File: src/rtl/pipeline_ctrl_if.sv
// Bundle between the pipeline controller and the rest of the pipeline:
// debug controls and hazard info in, per-stage enables/flushes and status out.
interface pipeline_ctrl_if #(
  parameter int unsigned NB_ADDR      = 5,
  parameter int unsigned NB_CNT       = 32,
  parameter int unsigned NB_STALL_CNT = 16
);
  logic                    i_start;
  logic                    i_run_mode;
  logic                    i_step;
  logic                    i_halt_detected;
  logic [NB_ADDR-1:0]      i_id_rs_addr;
  logic [NB_ADDR-1:0]      i_id_rt_addr;
  logic                    i_ex_mem_rd_enb;
  logic [NB_ADDR-1:0]      i_ex_rt_addr;
  logic                    i_branch_taken;
  logic                    i_jump_taken;
  logic                    o_pc_enb;
  logic                    o_if_id_enb;
  logic                    o_id_ex_enb;
  logic                    o_ex_mem_enb;
  logic                    o_mem_wb_enb;
  logic                    o_if_id_flush;
  logic                    o_id_ex_flush;
  logic                    o_ex_mem_flush;
  logic [1:0]              o_state;
  logic [NB_CNT-1:0]       o_cycle_count;
  logic [NB_STALL_CNT-1:0] o_stall_count;

  modport master (
    input  i_start, i_run_mode, i_step, i_halt_detected, i_id_rs_addr, i_id_rt_addr,
           i_ex_mem_rd_enb, i_ex_rt_addr, i_branch_taken, i_jump_taken,
    output o_pc_enb, o_if_id_enb, o_id_ex_enb, o_ex_mem_enb, o_mem_wb_enb, o_if_id_flush,
           o_id_ex_flush, o_ex_mem_flush, o_state, o_cycle_count, o_stall_count
  );

  modport slave (
    output i_start, i_run_mode, i_step, i_halt_detected, i_id_rs_addr, i_id_rt_addr,
           i_ex_mem_rd_enb, i_ex_rt_addr, i_branch_taken, i_jump_taken,
    input  o_pc_enb, o_if_id_enb, o_id_ex_enb, o_ex_mem_enb, o_mem_wb_enb, o_if_id_flush,
           o_id_ex_flush, o_ex_mem_flush, o_state, o_cycle_count, o_stall_count
  );
endinterface

File: src/rtl/pipeline_ctrl.sv
// Run/step/halt controller for a 5-stage pipeline: per-stage enables and flushes for
// load-use stalls and branch/jump redirects, plus saturating cycle and stall counters.
module pipeline_ctrl #(
  parameter int unsigned NB_ADDR      = 5,
  parameter int unsigned NB_CNT       = 32,
  parameter int unsigned NB_STALL_CNT = 16
) (
  input  logic            i_clock,
  input  logic            i_reset,
  pipeline_ctrl_if.master bus
);

  typedef enum logic [1:0] {
    StIdle = 2'b00,
    StRun  = 2'b01,
    StStep = 2'b10,
    StDone = 2'b11
  } state_e;

  state_e                  state_q, state_d;
  logic [NB_CNT-1:0]       cycle_q, cycle_d;
  logic [NB_STALL_CNT-1:0] stall_q, stall_d;

  logic               advance;
  logic               load_use;
  logic               redirect;
  logic [NB_ADDR-1:0] ex_rt;

  assign ex_rt    = bus.i_ex_rt_addr;
  assign load_use = bus.i_ex_mem_rd_enb && (ex_rt != '0) &&
                    ((ex_rt == bus.i_id_rs_addr) || (ex_rt == bus.i_id_rt_addr));
  assign redirect = bus.i_branch_taken || bus.i_jump_taken;

  // Reset also gates the controls so the reset cycle itself never advances.
  assign advance = !i_reset &&
                   ((state_q == StRun) || ((state_q == StStep) && bus.i_step));

  always_comb begin
    state_d = state_q;
    unique case (state_q)
      StIdle: if (bus.i_start) state_d = bus.i_run_mode ? StRun : StStep;
      StRun, StStep: if (advance && bus.i_halt_detected) state_d = StDone;
      StDone: state_d = StDone;
      default: state_d = StIdle;
    endcase
  end

  always_comb begin
    cycle_d = cycle_q;
    stall_d = stall_q;
    if (advance && (cycle_q != '1)) cycle_d = cycle_q + NB_CNT'(1);
    if (advance && load_use && !redirect && (stall_q != '1)) begin
      stall_d = stall_q + NB_STALL_CNT'(1);
    end
  end

  always_comb begin
    bus.o_pc_enb       = 1'b0;
    bus.o_if_id_enb    = 1'b0;
    bus.o_id_ex_enb    = 1'b0;
    bus.o_ex_mem_enb   = 1'b0;
    bus.o_mem_wb_enb   = 1'b0;
    bus.o_if_id_flush  = 1'b0;
    bus.o_id_ex_flush  = 1'b0;
    bus.o_ex_mem_flush = 1'b0;
    if (advance) begin
      bus.o_id_ex_enb  = 1'b1;
      bus.o_ex_mem_enb = 1'b1;
      bus.o_mem_wb_enb = 1'b1;
      if (redirect) begin
        // Wrong-path instructions in IF/ID, ID/EX and EX/MEM are squashed.
        bus.o_pc_enb       = 1'b1;
        bus.o_if_id_enb    = 1'b1;
        bus.o_if_id_flush  = 1'b1;
        bus.o_id_ex_flush  = 1'b1;
        bus.o_ex_mem_flush = 1'b1;
      end else if (load_use) begin
        bus.o_id_ex_flush = 1'b1;
      end else begin
        bus.o_pc_enb    = 1'b1;
        bus.o_if_id_enb = 1'b1;
      end
    end
  end

  always_ff @(posedge i_clock) begin
    if (i_reset) begin
      state_q <= StIdle;
      cycle_q <= '0;
      stall_q <= '0;
    end else begin
      state_q <= state_d;
      cycle_q <= cycle_d;
      stall_q <= stall_d;
    end
  end

  assign bus.o_state       = state_q;
  assign bus.o_cycle_count = cycle_q;
  assign bus.o_stall_count = stall_q;

endmodule

File: src/flat_wrapper.sv
// flat-port wrapper written by rule: the top's interface ports become plain ports
module pipeline_ctrl_flat 
#(
  parameter int unsigned NB_ADDR      = 5,
  parameter int unsigned NB_CNT       = 32,
  parameter int unsigned NB_STALL_CNT = 16
)
  (i_clock, i_reset, bus_i_start, bus_i_run_mode, bus_i_step, bus_i_halt_detected, bus_i_id_rs_addr, bus_i_id_rt_addr, bus_i_ex_mem_rd_enb, bus_i_ex_rt_addr, bus_i_branch_taken, bus_i_jump_taken, bus_o_pc_enb, bus_o_if_id_enb, bus_o_id_ex_enb, bus_o_ex_mem_enb, bus_o_mem_wb_enb, bus_o_if_id_flush, bus_o_id_ex_flush, bus_o_ex_mem_flush, bus_o_state, bus_o_cycle_count, bus_o_stall_count);
  pipeline_ctrl_if #(.NB_ADDR(NB_ADDR), .NB_CNT(NB_CNT), .NB_STALL_CNT(NB_STALL_CNT)) bus_i ();
  input  logic i_clock;
  input  logic i_reset;
  input wire logic [$bits(bus_i.i_start)-1:0] bus_i_start;
  input wire logic [$bits(bus_i.i_run_mode)-1:0] bus_i_run_mode;
  input wire logic [$bits(bus_i.i_step)-1:0] bus_i_step;
  input wire logic [$bits(bus_i.i_halt_detected)-1:0] bus_i_halt_detected;
  input wire logic [$bits(bus_i.i_id_rs_addr)-1:0] bus_i_id_rs_addr;
  input wire logic [$bits(bus_i.i_id_rt_addr)-1:0] bus_i_id_rt_addr;
  input wire logic [$bits(bus_i.i_ex_mem_rd_enb)-1:0] bus_i_ex_mem_rd_enb;
  input wire logic [$bits(bus_i.i_ex_rt_addr)-1:0] bus_i_ex_rt_addr;
  input wire logic [$bits(bus_i.i_branch_taken)-1:0] bus_i_branch_taken;
  input wire logic [$bits(bus_i.i_jump_taken)-1:0] bus_i_jump_taken;
  output wire logic [$bits(bus_i.o_pc_enb)-1:0] bus_o_pc_enb;
  output wire logic [$bits(bus_i.o_if_id_enb)-1:0] bus_o_if_id_enb;
  output wire logic [$bits(bus_i.o_id_ex_enb)-1:0] bus_o_id_ex_enb;
  output wire logic [$bits(bus_i.o_ex_mem_enb)-1:0] bus_o_ex_mem_enb;
  output wire logic [$bits(bus_i.o_mem_wb_enb)-1:0] bus_o_mem_wb_enb;
  output wire logic [$bits(bus_i.o_if_id_flush)-1:0] bus_o_if_id_flush;
  output wire logic [$bits(bus_i.o_id_ex_flush)-1:0] bus_o_id_ex_flush;
  output wire logic [$bits(bus_i.o_ex_mem_flush)-1:0] bus_o_ex_mem_flush;
  output wire logic [$bits(bus_i.o_state)-1:0] bus_o_state;
  output wire logic [$bits(bus_i.o_cycle_count)-1:0] bus_o_cycle_count;
  output wire logic [$bits(bus_i.o_stall_count)-1:0] bus_o_stall_count;
  assign bus_i.i_start = bus_i_start;
  assign bus_i.i_run_mode = bus_i_run_mode;
  assign bus_i.i_step = bus_i_step;
  assign bus_i.i_halt_detected = bus_i_halt_detected;
  assign bus_i.i_id_rs_addr = bus_i_id_rs_addr;
  assign bus_i.i_id_rt_addr = bus_i_id_rt_addr;
  assign bus_i.i_ex_mem_rd_enb = bus_i_ex_mem_rd_enb;
  assign bus_i.i_ex_rt_addr = bus_i_ex_rt_addr;
  assign bus_i.i_branch_taken = bus_i_branch_taken;
  assign bus_i.i_jump_taken = bus_i_jump_taken;
  assign bus_o_pc_enb = bus_i.o_pc_enb;
  assign bus_o_if_id_enb = bus_i.o_if_id_enb;
  assign bus_o_id_ex_enb = bus_i.o_id_ex_enb;
  assign bus_o_ex_mem_enb = bus_i.o_ex_mem_enb;
  assign bus_o_mem_wb_enb = bus_i.o_mem_wb_enb;
  assign bus_o_if_id_flush = bus_i.o_if_id_flush;
  assign bus_o_id_ex_flush = bus_i.o_id_ex_flush;
  assign bus_o_ex_mem_flush = bus_i.o_ex_mem_flush;
  assign bus_o_state = bus_i.o_state;
  assign bus_o_cycle_count = bus_i.o_cycle_count;
  assign bus_o_stall_count = bus_i.o_stall_count;
  pipeline_ctrl #(.NB_ADDR(NB_ADDR), .NB_CNT(NB_CNT), .NB_STALL_CNT(NB_STALL_CNT)) u_core (.i_clock(i_clock), .i_reset(i_reset), .bus(bus_i));
endmodule
File: config.mk
export PLATFORM = ihp-sg13g2
export DESIGN_NAME = pipeline_ctrl_flat
export DESIGN_NICKNAME = d
export VERILOG_FILES = /design/src/rtl/pipeline_ctrl_if.sv /design/src/rtl/pipeline_ctrl.sv /design/src/flat_wrapper.sv
export SDC_FILE = /design/constraint.sdc
export NUM_CORES = 1
export LEC_CHECK = 0
export BUFFER_PORTS_ARGS = -buffer_cell sg13g2_buf_4
export CORE_MARGIN = 20
export CORE_UTILIZATION = 55
export CTS_CLUSTER_SIZE = 8
export DETAILED_ROUTE_END_ITERATION = 8
export MAX_ROUTING_LAYER = Metal4
export PLACE_DENSITY = 0.88
export SYNTH_ARGS = -nofsm -noshare
export SYNTH_HDL_FRONTEND = slang
export SYNTH_SLANG_ARGS = --single-unit
File: constraint.sdc
create_clock -name i_clock -period 1.9 [get_ports i_clock]
set_input_delay 0.285 -clock i_clock [delete_from_list [all_inputs] [get_ports i_clock]]
set_output_delay 0.285 -clock i_clock [all_outputs]
set_load 0.05 [all_outputs]
File: ihp-sg13g2_excerpts/config.mk
# Some lines of ihp-sg13g2/config.mk
# A value set with ?= is a default, which the design's own settings replace.
export DONT_USE_CELLS += \
sg13g2_lgcp_1 \
sg13g2_sighold \
sg13g2_slgcp_1 \
sg13g2_dfrbp_2
export IO_PLACER_V ?= Metal2
export IO_PLACER_H ?= Metal3
export CORE_MARGIN ?= 17.5
export PLACE_DENSITY ?= 0.65
export MIN_ROUTING_LAYER    ?= Metal2
export MAX_ROUTING_LAYER    ?= Metal5
File: ihp-sg13g2_excerpts/tech.lef
# Some lines of ihp-sg13g2/lef/sg13g2_tech.lef
LAYER Metal1
  TYPE ROUTING ;
  DIRECTION HORIZONTAL ;
  PITCH 0.42 ;
  WIDTH 0.16 ;
END Metal1
LAYER Metal2
  TYPE ROUTING ;
  DIRECTION VERTICAL ;
  PITCH 0.48 ;
  WIDTH 0.20 ;
END Metal2
LAYER Metal3
  TYPE ROUTING ;
  DIRECTION HORIZONTAL ;
  PITCH 0.42 ;
  WIDTH 0.20 ;
END Metal3
LAYER Metal4
  TYPE ROUTING ;
  DIRECTION VERTICAL ;
  PITCH 0.48 ;
  WIDTH 0.20 ;
END Metal4
LAYER Metal5
  TYPE ROUTING ;
  DIRECTION HORIZONTAL ;
  PITCH 0.42 ;
  WIDTH 0.20 ;
END Metal5
# Some lines of ihp-sg13g2/lef/sg13g2_stdcell.lef
SITE CoreSite
  CLASS CORE ;
  SIZE 0.48 BY 3.78 ;
END CoreSite
File: ihp-sg13g2_excerpts/setRC.tcl
# Some lines of ihp-sg13g2/setRC.tcl
# Resistance in kohm and capacitance in pF, per um of wire. Final timing uses extracted values instead.
set_layer_rc -layer Metal2 -resistance 2.53519E-03 -capacitance 1.69121E-04
set_layer_rc -layer Metal3 -resistance 1.54329E-03 -capacitance 1.82832E-04
set_layer_rc -layer Metal4 -resistance 6.31424E-04 -capacitance 1.66454E-04
set_layer_rc -layer Metal5 -resistance 6.84051E-04 -capacitance 8.57431E-05
set_wire_rc -signal -resistance 2.07259E-03 -capacitance 1.73072E-04
set_wire_rc -clock -resistance 2.48603E-03 -capacitance 1.44812E-04
File: ihp-sg13g2_excerpts/cells.lib
/* An excerpt, not the whole library; the values are those that the flow read. Cells: for some kinds
   of gate, the type with the most instances after synthesis of run 1. Some cells of the worst setup
   path after synthesis of run 1 are included. Delay tables are given for some arcs of that path,
   cut to the rows and columns near its slews and loads. Of an arc's conditions, only those that set
   its delay on the path are kept. Other cells, attributes and tables are omitted. */
/* ihp-sg13g2/lib/sg13g2_stdcell_typ_1p20V_25C.lib */
library (sg13g2_stdcell_typ_1p20V_25C) {
  delay_model : table_lookup;
  capacitive_load_unit (1,pf);
  leakage_power_unit : "1pW";
  time_unit : "1ns";
  voltage_unit : "1V";
  input_threshold_pct_fall : 50;
  input_threshold_pct_rise : 50;
  nom_temperature : 25;
  nom_voltage : 1.2;
  output_threshold_pct_fall : 50;
  output_threshold_pct_rise : 50;
  slew_lower_threshold_pct_fall : 20;
  slew_lower_threshold_pct_rise : 20;
  slew_upper_threshold_pct_fall : 80;
  slew_upper_threshold_pct_rise : 80;
  operating_conditions (sg13g2_stdcell_typ_1p20V_25C) {
    process : 1;
    temperature : 25;
    voltage : 1.2;
  }
  lu_table_template (TIMING_DELAY_7x7ds1) {
    variable_1 : input_net_transition;
    variable_2 : total_output_net_capacitance;
  }
  cell (sg13g2_a21oi_1) {
    area : 9.072;
    cell_leakage_power : 114.477;
    pin (Y) {
      direction : "output";
      function : "!((A1*A2)+B1)";
      max_capacitance : 0.3;
      timing () {
        related_pin : "A2";
        timing_sense : negative_unate;
        timing_type : combinational;
        cell_rise (TIMING_DELAY_7x7ds1) {
          index_1 ("0.0186, 0.0966, 0.174");
          index_2 ("0.0234, 0.039, 0.0648");
          values ( \
            "0.186451, 0.276798, 0.42621", \
            "0.219637, 0.310125, 0.459486", \
            "0.247476, 0.338835, 0.488364" \
          );
        }
      }
    }
    pin (A1) {
      direction : "input";
      capacitance : 0.00301392;
      rise_capacitance : 0.00298592;
      fall_capacitance : 0.00304192;
    }
    pin (A2) {
      direction : "input";
      capacitance : 0.00304949;
      rise_capacitance : 0.00309582;
      fall_capacitance : 0.00300316;
    }
    pin (B1) {
      direction : "input";
      capacitance : 0.00287829;
      rise_capacitance : 0.0029488;
      fall_capacitance : 0.00280779;
    }
  }
  cell (sg13g2_a22oi_1) {
    area : 10.8486;
    pin (Y) {
      direction : "output";
      function : "!((A1*A2)+(B1*B2))";
      max_capacitance : 0.3;
      timing () {
        related_pin : "B1";
        timing_sense : negative_unate;
        timing_type : combinational;
        when : "(A1 * !A2)";
        cell_rise (TIMING_DELAY_7x7ds1) {
          index_1 ("0.0186, 0.0966");
          index_2 ("0.001, 0.0234");
          values ( \
            "0.0570122, 0.189285", \
            "0.0875936, 0.225227" \
          );
        }
      }
    }
    pin (A1) {
      direction : "input";
      capacitance : 0.00310361;
      rise_capacitance : 0.00308057;
      fall_capacitance : 0.00312665;
    }
    pin (A2) {
      direction : "input";
      capacitance : 0.00309569;
      rise_capacitance : 0.00314706;
      fall_capacitance : 0.00304433;
    }
    pin (B1) {
      direction : "input";
      capacitance : 0.00303787;
      rise_capacitance : 0.00317505;
      fall_capacitance : 0.0029007;
    }
    pin (B2) {
      direction : "input";
      capacitance : 0.00301539;
      rise_capacitance : 0.00307879;
      fall_capacitance : 0.002952;
    }
  }
  cell (sg13g2_buf_1) {
    area : 7.2576;
    pin (X) {
      direction : "output";
      function : "A";
      max_capacitance : 0.3;
      timing () {
        related_pin : "A";
        timing_sense : positive_unate;
        timing_type : combinational;
        cell_rise (TIMING_DELAY_7x7ds1) {
          index_1 ("0.0186, 0.0966, 0.174, 0.3294, 0.6408");
          index_2 ("0.0234, 0.039, 0.0648");
          values ( \
            "0.115315, 0.158891, 0.230819", \
            "0.149228, 0.192875, 0.26469", \
            "0.170779, 0.214343, 0.286279", \
            "0.202704, 0.246186, 0.317797", \
            "0.249008, 0.292117, 0.363637" \
          );
        }
      }
    }
    pin (A) {
      direction : "input";
      capacitance : 0.00226339;
      rise_capacitance : 0.00229273;
      fall_capacitance : 0.00223405;
    }
  }
  cell (sg13g2_dfrbpq_1) {
    area : 48.9888;
    cell_leakage_power : 510.516;
    pin (Q) {
      direction : "output";
      function : "IQ";
      max_capacitance : 0.3;
    }
    pin (CLK) {
      direction : "input";
      capacitance : 0.00276968;
      rise_capacitance : 0.00296935;
      fall_capacitance : 0.00253673;
    }
    pin (D) {
      direction : "input";
      capacitance : 0.00141962;
      rise_capacitance : 0.00140953;
      fall_capacitance : 0.00142972;
    }
    pin (RESET_B) {
      direction : "input";
      capacitance : 0.00508666;
      rise_capacitance : 0.00509659;
      fall_capacitance : 0.00507838;
    }
    ff (IQ,IQN) {
      clear : "RESET_B'";
      clocked_on : "CLK";
      next_state : "D";
    }
  }
  cell (sg13g2_nor2_1) {
    area : 7.2576;
    cell_leakage_power : 82.9235;
    pin (Y) {
      direction : "output";
      function : "!(A+B)";
      max_capacitance : 0.3;
    }
    pin (A) {
      direction : "input";
      capacitance : 0.00304068;
      rise_capacitance : 0.00301218;
      fall_capacitance : 0.00306918;
    }
    pin (B) {
      direction : "input";
      capacitance : 0.00291906;
      rise_capacitance : 0.00299277;
      fall_capacitance : 0.00284534;
    }
  }
  cell (sg13g2_nor2b_1) {
    area : 9.072;
    pin (Y) {
      direction : "output";
      function : "!(A+!B_N)";
      max_capacitance : 0.3;
      timing () {
        related_pin : "A";
        timing_sense : negative_unate;
        timing_type : combinational;
        cell_fall (TIMING_DELAY_7x7ds1) {
          index_1 ("0.0186, 0.0966, 0.174, 0.3294");
          index_2 ("0.001, 0.0234");
          values ( \
            "0.0218649, 0.0737125", \
            "0.0430792, 0.119788", \
            "0.0544813, 0.15415", \
            "0.0687593, 0.205549" \
          );
        }
      }
    }
    pin (A) {
      direction : "input";
      capacitance : 0.00292348;
      rise_capacitance : 0.00299738;
      fall_capacitance : 0.00284958;
    }
    pin (B_N) {
      direction : "input";
      capacitance : 0.00226593;
      rise_capacitance : 0.00229613;
      fall_capacitance : 0.00223574;
    }
  }
  cell (sg13g2_nor3_1) {
    area : 9.072;
    pin (Y) {
      direction : "output";
      function : "!(A+B+C)";
      max_capacitance : 0.3;
      timing () {
        related_pin : "A";
        timing_sense : negative_unate;
        timing_type : combinational;
        cell_fall (TIMING_DELAY_7x7ds1) {
          index_1 ("0.0186, 0.0966");
          index_2 ("0.001, 0.0234");
          values ( \
            "0.0278029, 0.0786997", \
            "0.0590057, 0.125673" \
          );
        }
      }
    }
    pin (A) {
      direction : "input";
      capacitance : 0.00301098;
      rise_capacitance : 0.00297013;
      fall_capacitance : 0.00305182;
    }
    pin (B) {
      direction : "input";
      capacitance : 0.00302226;
      rise_capacitance : 0.00301265;
      fall_capacitance : 0.00303188;
    }
    pin (C) {
      direction : "input";
      capacitance : 0.00289876;
      rise_capacitance : 0.00297618;
      fall_capacitance : 0.00282134;
    }
  }
  cell (sg13g2_o21ai_1) {
    area : 9.072;
    cell_leakage_power : 126.64;
    pin (Y) {
      direction : "output";
      function : "!((A1+A2)*B1)";
      max_capacitance : 0.3;
    }
    pin (A1) {
      direction : "input";
      capacitance : 0.00337155;
      rise_capacitance : 0.00346418;
      fall_capacitance : 0.00327892;
    }
    pin (A2) {
      direction : "input";
      capacitance : 0.0033406;
      rise_capacitance : 0.00352754;
      fall_capacitance : 0.00315366;
    }
    pin (B1) {
      direction : "input";
      capacitance : 0.00320963;
      rise_capacitance : 0.00329962;
      fall_capacitance : 0.00311964;
    }
  }
  cell (sg13g2_xor2_1) {
    area : 14.5152;
    pin (X) {
      direction : "output";
      function : "(A^B)";
      max_capacitance : 0.3;
      timing () {
        related_pin : "B";
        timing_sense : positive_unate;
        timing_type : combinational;
        when : "!A";
        cell_rise (TIMING_DELAY_7x7ds1) {
          index_1 ("0.0186, 0.0966, 0.174");
          index_2 ("0.001, 0.0234");
          values ( \
            "0.0748588, 0.203347", \
            "0.106176, 0.236836", \
            "0.127468, 0.258204" \
          );
        }
      }
    }
    pin (A) {
      direction : "input";
      capacitance : 0.00574527;
      rise_capacitance : 0.00581365;
      fall_capacitance : 0.00567688;
    }
    pin (B) {
      direction : "input";
      capacitance : 0.00513561;
      rise_capacitance : 0.00521677;
      fall_capacitance : 0.00505445;
    }
  }
}
# --- Use of the excerpt's cells after synthesis of run 1 ---
synth_cells_by_type:
  columns: ["lib_cell", "count", "area_um2"]
  rows:
  - ["dfrbpq_1", 50, 2449.4]
  - ["nor2_1", 33, 239.5]
  - ["a21oi_1", 25, 226.8]
  - ["nor3_1", 25, 226.8]
  - ["nor2b_1", 21, 190.5]
  - ["o21ai_1", 21, 190.5]
  - ["buf_1", 17, 123.4]
  - ["xor2_1", 10, 145.2]
  - ["a22oi_1", 1, 10.8]
  - ["other types (25)", 165, 1917.8]
  - ["all cells", 368, 5720.8]

# --- Slew, load and delay along the worst setup path after synthesis of run 1 ---
# OpenSTA, ideal clock, no wires.
synth_launch:
  kind: "input -> output"
  input_arrival_ns: 0.2850
synth_path_arcs:
  columns: ["lib_cell", "pins", "edge_in_out", "in_slew_ns", "output_load_pF", "arc_delay_ns"]
  rows:
  - ["xor2_1", "B to X", "rise to rise", 0.0000, 0.0030, 0.0786]
  - ["nor3_1", "A to Y", "rise to fall", 0.0529, 0.0029, 0.0464]
  - ["a22oi_1", "B1 to Y", "fall to rise", 0.0313, 0.0023, 0.0697]
  - ["buf_1", "A to X", "rise to rise", 0.0616, 0.0278, 0.1464]
  - ["buf_1", "A to X", "rise to rise", 0.1217, 0.0337, 0.1850]
  - ["nor2b_1", "A to Y", "rise to fall", 0.1456, 0.0030, 0.0584]
  - ["a21oi_1", "A2 to Y", "fall to rise", 0.0400, 0.0523, 0.3629]
  - ["buf_1", "A to X", "rise to rise", 0.4514, 0.0500, 0.2947]
synth_capture:
  t_arrival_ns: 1.5271
  t_required_ns: 1.6150
  path_slack_ns: 0.0879

==> out/results.tsv, run 1 <==
metric	value	unit
status	complete, no violations	
ys flop type	dfrbpq_1	
slowest CP cell	nand4_1	
Via density	5.74	
Synth top area share	0.428	
area of the core	10000	µm²
VDD IR max	3890	µV
DR pass1 iterations	4	
WS Path Type	reg -> reg	
xor-xnor portion of the synthesized cell area	0.0254	
critical-path cell list	and4_1, nand4_1, buf_1, a221oi_1, buf_1, nand3_1, a21oi_1	
Num Clock Sinks	50	
share of layout cells above drive strength 1	0.193	
GPL Wtd Cong	0.641	
# DRC	0	
total routed wirelength	12.0	mm
LEAKAGE	206	nW
FF-to-FF path depth	7	
wire per inst	23.4	µm
post-cts resize count	0	
vias in the first global route	2911	
Hold WC Path Type	in -> reg	
Buf/Inv on CP	2	
R2R setup slack	220	ps
unrepaired setup endpoints after global routing	no	
Vias	2946	
most frequent cells in the layout	buf_4 (90), dfrbpq_1 (50), tiehi (50), nor2_1 (33), buf_1 (26)	
DR WL Metal4	347	µm
DR iter-0 viols	187	
Finish-stage setup viols	0	
Ys Warns	1	
Total Power	0.00203	W
max-fanout violation count	0	
initial antenna violation count	0	
H-tree depth	3	
ant diodes	0	
delay-heaviest family, CP	simple AND/OR/NAND/NOR gates	
data required time of the critical path	2010	ps
Mapped Area	5720	µm²
top cells by area, synth	dfrbpq_1 (43%), mux2_1 (5.7%), nor2_1 (4.2%), a21oi_1 (4.0%), nor3_1 (4.0%)	
Remaining Overflow, GRT	0	
CP startpoint kind	flop	
Final ANT Viol Nets	0	
Cells after Synth	368	
global-route wire length before repair	18.4	mm
post-synthesis compound-gate area fraction	0.104	
CP endpoint	u_core.bus.o_cycle_count[13]$_SDFFE_PP0P_	
max-slew violations	0	
IO Count	82	
largest family of logic cells by synthesized area	simple AND/OR/NAND/NOR gates	
start point of the critical path	u_core.bus.o_cycle_count[1]$_SDFFE_PP0P_	
Worst-Margin Slew	390	ps
most used cell, CP	buf_1	
DP HPWL	9.83	mm
Final Hold Fails	0	
min Tclk post-route	1680	ps
setup bufs post-CTS	0	
chip height	142	µm
Clock Skews	7.00	ps
# rows	26	
Final period util	0.887	
Simple-Gate Fraction of Synth Area	0.325	
die area	20200	µm²
port bufs	81	
cts bufs inserted	9	
WP depth	7	
Max-slew headroom	0.844	
clk slew on worst S/H paths	50	ps
CP peak stage delay	280	ps
largest net degree at the start of global routing	9	
cell taking the most area after synthesis	dfrbpq_1	
maxcap violations	0	
Post-CTS Hold Buffers	0	
WL Metal2	7.04	mm
PwrDens	276	nW/µm²
FMAX	0.594	GHz
Die Wd	142	µm
sequential share of the synthesized area	0.428	
nets	533	
total track usage	0.112	
CP arrival	1790	ps
commonest non-fill, non-tap cell in the layout	buf_4	
clk root buf	buf_4	
synth unique cells	34	
setup TNS	0	ps
Worst-Skew Late Latency	240	ps
Metal3 Wirelength	4.63	mm
Worst setup EP type	flop	
#FFs+latches synth	50	
CP max FO	8	
CTS tree	built	
Initial Utilization	0.572	
n_taps	0	
multiplexer area fraction after synthesis	0.0571	
Worst R2R Start	u_core.bus.o_cycle_count[1]$_SDFFE_PP0P_	
RR Endpoint	u_core.bus.o_cycle_count[13]$_SDFFE_PP0P_	
Avg Synthesized Cell Area	15.5	µm²
area grow syn2layout	28.5	%
clk buf depth	2	
worst register-to-register path, stage delays in order (launching register included):
cell and delay [ps]:
dfrbpq_1 250, and4_1 190, nand4_1 280, buf_1 170, a221oi_1 190, buf_1 230
nand3_1 130, a21oi_1 90
state kept, by name (all words and copies together) (netlist names):
| signal | flops |
|---|---|
| u_core.bus.o_stall_count | 16 |
| u_core.bus.o_state | 2 |
| u_core.bus.o_cycle_count | 32 |
routing by layer:
layer | GRT usage | part of all wire | vias up
Metal1 | - | - | 1583
Metal2 | 0.227 | 0.59 | 1287
Metal3 | 0.110 | 0.39 | 76
Metal4 | 0.000470 | 0.029 | 0
Metal5 | - | 0 | -
cell families after synthesis:
logic type / after synthesis
other: 1
AO/OA/AOI/OAI: 59
AND/OR/NAND/NOR: 188
multiplexers: 18
flip-flops: 50
XOR/XNOR: 10
buffers and inverters: 42
stage by stage:
stage / setup slack (ps) / instance area (µm²) / cells / utilization / hold slack, ps
6_report: 215 / 7350 / 513 / 0.735 / 295
5_1_grt: 127 / 7350 / 513 / 0.735 / 290
4_1_cts: 249 / 7350 / 513 / 0.735 / 295
3_5_place_dp: 272 / 7190 / 498 / 0.719 / 321
3_3_place_gp: 306 / 7190 / 498 / 0.719 / 301
2_1_floorplan: 87.9 / 6080 / 417 / - / 417
synth_stat cells, drive strengths merged, types with 6 or more instances:
cell and n:
dfrbpq 50, nor2 34, a21oi 28, buf 26, nor3 25, nor2b 21, o21ai 21, mux2 18
or3 18, nand4 17, inv 16, nand3 14, nand2 12, and2 11, and4 11, nor4 10
xor2 10, nand2b 6
report_power, final:
part	switching, W	internal, W
registers	0.00000728	0.00143
clock network	0.000235	0.000184
logic	0.000106	0.0000685
total	0.000347	0.00168
worst min-delay path by stage:
stage / slack, ps / to / cells after the start / start
6_report: 290 / u_core.bus.o_state[1]$_SDFFE_PP0P_ / 3 / bus_i_start
5_1_grt: 290 / u_core.bus.o_state[1]$_SDFFE_PP0P_ / 3 / bus_i_start
4_1_cts: 300 / u_core.bus.o_state[0]$_SDFFE_PP0P_ / 3 / bus_i_start
3_5_place_dp: 320 / u_core.bus.o_stall_count[15]$_SDFFE_PP0P_ / 2 / u_core.bus.o_stall_count[15]$_SDFFE_PP0P_
3_3_place_gp: 300 / u_core.bus.o_cycle_count[27]$_SDFFE_PP0P_ / 2 / u_core.bus.o_cycle_count[27]$_SDFFE_PP0P_
2_1_floorplan: 420 / u_core.bus.o_cycle_count[27]$_SDFFE_PP0P_ / 2 / u_core.bus.o_cycle_count[27]$_SDFFE_PP0P_
cell type report:
| cell class | instances | area, µm² |
|---|---|---|
| clock buffers | 9 | 131 |
| clock inverters | 6 | 32.7 |
| fillers | 490 | 2650 |
| inverters | 16 | 88.9 |
| multi-input cells | 275 | 2920 |
| flip-flops and latches | 50 | 2450 |
| tie cells | 50 | 363 |
| repair buffers | 107 | 1360 |
Power figures use the tool's default switching activity.
==> inputs of run 2 (changes only) <==
- CORE_UTILIZATION: 55 -> 48
- PLACE_DENSITY: 0.88 -> 0.79
==> run 2 against run 1 <==
  * Sequential cell count unchanged
  * Die area up 10%
  * Register-to-register slack better by 100 ps
  * Combinational power about the same
  * Design area about the same
  * Global-route usage down 1.3 points
  * Critical path depth down 1
  * Worst setup slack better by 100 ps
  * Sequential power about the same
  * Critical endpoint is now u_core.bus.o_cycle_count[20]$_SDFFE_PP0P_
  * Largest cell class unchanged
==> out/results.tsv, run 2 (synthesis results as in run 1) <==
metric	value	unit	change
Via density	5.63		-2.0%
Post-CTS Hold Buffers	0		unchanged
DR pass1 iterations	4		unchanged
Final period util	0.832		-0.0551
Seq. cell area	2450	µm²	unchanged
Remaining Overflow, GRT	0		unchanged
dpl ws	330	ps	+58.0 ps
commonest non-fill, non-tap cell in the layout	buf_4		
area of the multi-input gates	2920	µm²	unchanged
WS Path Type	reg -> reg		
Die Wd	149	µm	+5.1%
max FFs per register	32		unchanged
# DRC	0		unchanged
max-slew violations	0		unchanged
Final Worst Setup Slack	320	ps	+105 ps
GPL Wtd Cong	0.635		-1.1%
fillcell total	616		+26%
n_taps	0		unchanged
Hold WC Path Type	in -> reg		
DR iter-0 viols	214		+14%
combinational share of power	0.084		-0.002
max-fanout violation count	0		unchanged
Final ANT Viol Nets	0		unchanged
FF-to-FF path depth	6		-1
port bufs	81		unchanged
CP arrival	1700	ps	-90 ps
DP HPWL	9.55	mm	-2.8%
WL Metal2	6.67	mm	-5.3%
largest net degree at the start of global routing	9		unchanged
share of layout cells above drive strength 1	0.193		+0.000377
Initial Utilization	0.496		-0.0760
most frequent cells in the layout	buf_4 (90), dfrbpq_1 (50), tiehi (50), nor2_1 (33)		
clk slew on worst S/H paths	50	ps	about the same
clk root buf	buf_4		
Clock Skews	3.58	ps	-3.42 ps
H-tree depth	3		unchanged
Pint	0.00168	W	about the same
maxcap violations	0		unchanged
wire per inst	22.4	µm	-4.4%
Total Power	0.00202	W	-0.38%
register share of total power	0.710		+0.003
Max-slew headroom	0.863		+0.0182
vias in the first global route	2819		-3.2%
setup bufs post-CTS	0		unchanged
min Tclk post-route	1580	ps	-105 ps
cts bufs inserted	9		unchanged
Final Hold Fails	0		unchanged
VDD IR max	3260	µV	-16%
CP startpoint kind	flop		
NetSw	0.000340	W	-2.1%
CTS tree	built		
nets	532		-0.19%
Worst setup EP type	flop		
setup TNS	0	ps	unchanged
status	complete, no violations		
clk buf depth	2		unchanged
ant diodes	0		unchanged
total track usage	0.0993		-0.0130
LEAKAGE	300	nW	+46%
utilization after layout	0.637		-0.0983
area of the core	11500	µm²	+15%
Metal3 Wirelength	4.46	mm	-3.7%
unrepaired setup endpoints after global routing	no		
Worst-Margin Slew	345	ps	-45.6 ps
CP max FO	8		unchanged
Hold Path Depth	3		unchanged
area grow syn2layout	28.4	%	about the same
Worst-Skew Late Latency	240	ps	about the same
Vias	2880		-2.2%
post-cts resize count	0		unchanged
global-route wire length before repair	18.0	mm	-2.3%
DR WL Metal4	344	µm	-0.86%
data required time of the critical path	2020	ps	about the same
IO Count	82		unchanged
Num Clock Sinks	50		unchanged
switching portion of total power	0.168		-0.00301
die area	22300	µm²	+10%
Finish-stage setup viols	0		unchanged
initial antenna violation count	0		unchanged
Clk pwr share	0.206		about the same
FMAX	0.633	GHz	+6.6%
# rows	28		+7.7%
total routed wirelength	11.5	mm	-4.6%
chip height	149	µm	+5.1%
PwrDens	275	nW/µm²	-0.29%
==> run 2: cell count changes in the layout (fill, tap and decap cells not counted) <==
cell   change
buf_1      -1
==> run 2: critical path: stages, from the launching register on <==
cell      delay, ps
dfrbpq_1        250
and4_1          260
nand4_1         250
or3_1           290
buf_1           120
nor3_1          120
mux2_1          180
==> run 2: worst paths after layout <==
path,startpoint,slack (ps),end
worst max-delay path,u_core.bus.o_cycle_count[1]$_SDFFE_PP0P_,320,u_core.bus.o_cycle_count[20]$_SDFFE_PP0P_
worst min-delay path,bus_i_start,280,u_core.bus.o_state[1]$_SDFFE_PP0P_
worst max register to register,u_core.bus.o_cycle_count[1]$_SDFFE_PP0P_,320,u_core.bus.o_cycle_count[20]$_SDFFE_PP0P_
worst min register to register,u_core.bus.o_cycle_count[27]$_SDFFE_PP0P_,320,u_core.bus.o_cycle_count[27]$_SDFFE_PP0P_
==> run 2: cell type report <==
class | instances | area share
multi-input cells | 275 | 0.398
clock inverters | 6 | 0.00445
flip-flops and latches | 50 | 0.333
inverters | 16 | 0.0121
clock buffers | 9 | 0.0178
repair buffers | 106 | 0.185
tie cells | 50 | 0.0494
==> run 2: stage by stage <==
step	std cells	area [µm²]	hold WS (ps)
2_1_floorplan	417	6080	417
3_5_place_dp	497	7180	318
4_1_cts	512	7350	274
3_3_place_gp	497	7180	309
5_1_grt	512	7350	273
6_report	512	7350	281
==> run 2: metal layers <==
metal | track usage | vias to the layer above | part of all wire
Metal1 | - | 1583 | -
Metal2 | 0.202 | 1245 | 0.58
Metal3 | 0.0967 | 52 | 0.39
Metal4 | 0 | 0 | 0.030
Metal5 | - | - | 0
==> run 2: power groups by stage <==
stage               clock network (W)   logic, W  registers, W
floorplan                           0  0.0000937       0.00146
global placement                    0   0.000166       0.00145
detailed placement                  0   0.000170       0.00145
CTS                          0.000430   0.000170       0.00143
global route                 0.000463   0.000185       0.00143
finish                       0.000415   0.000171       0.00143
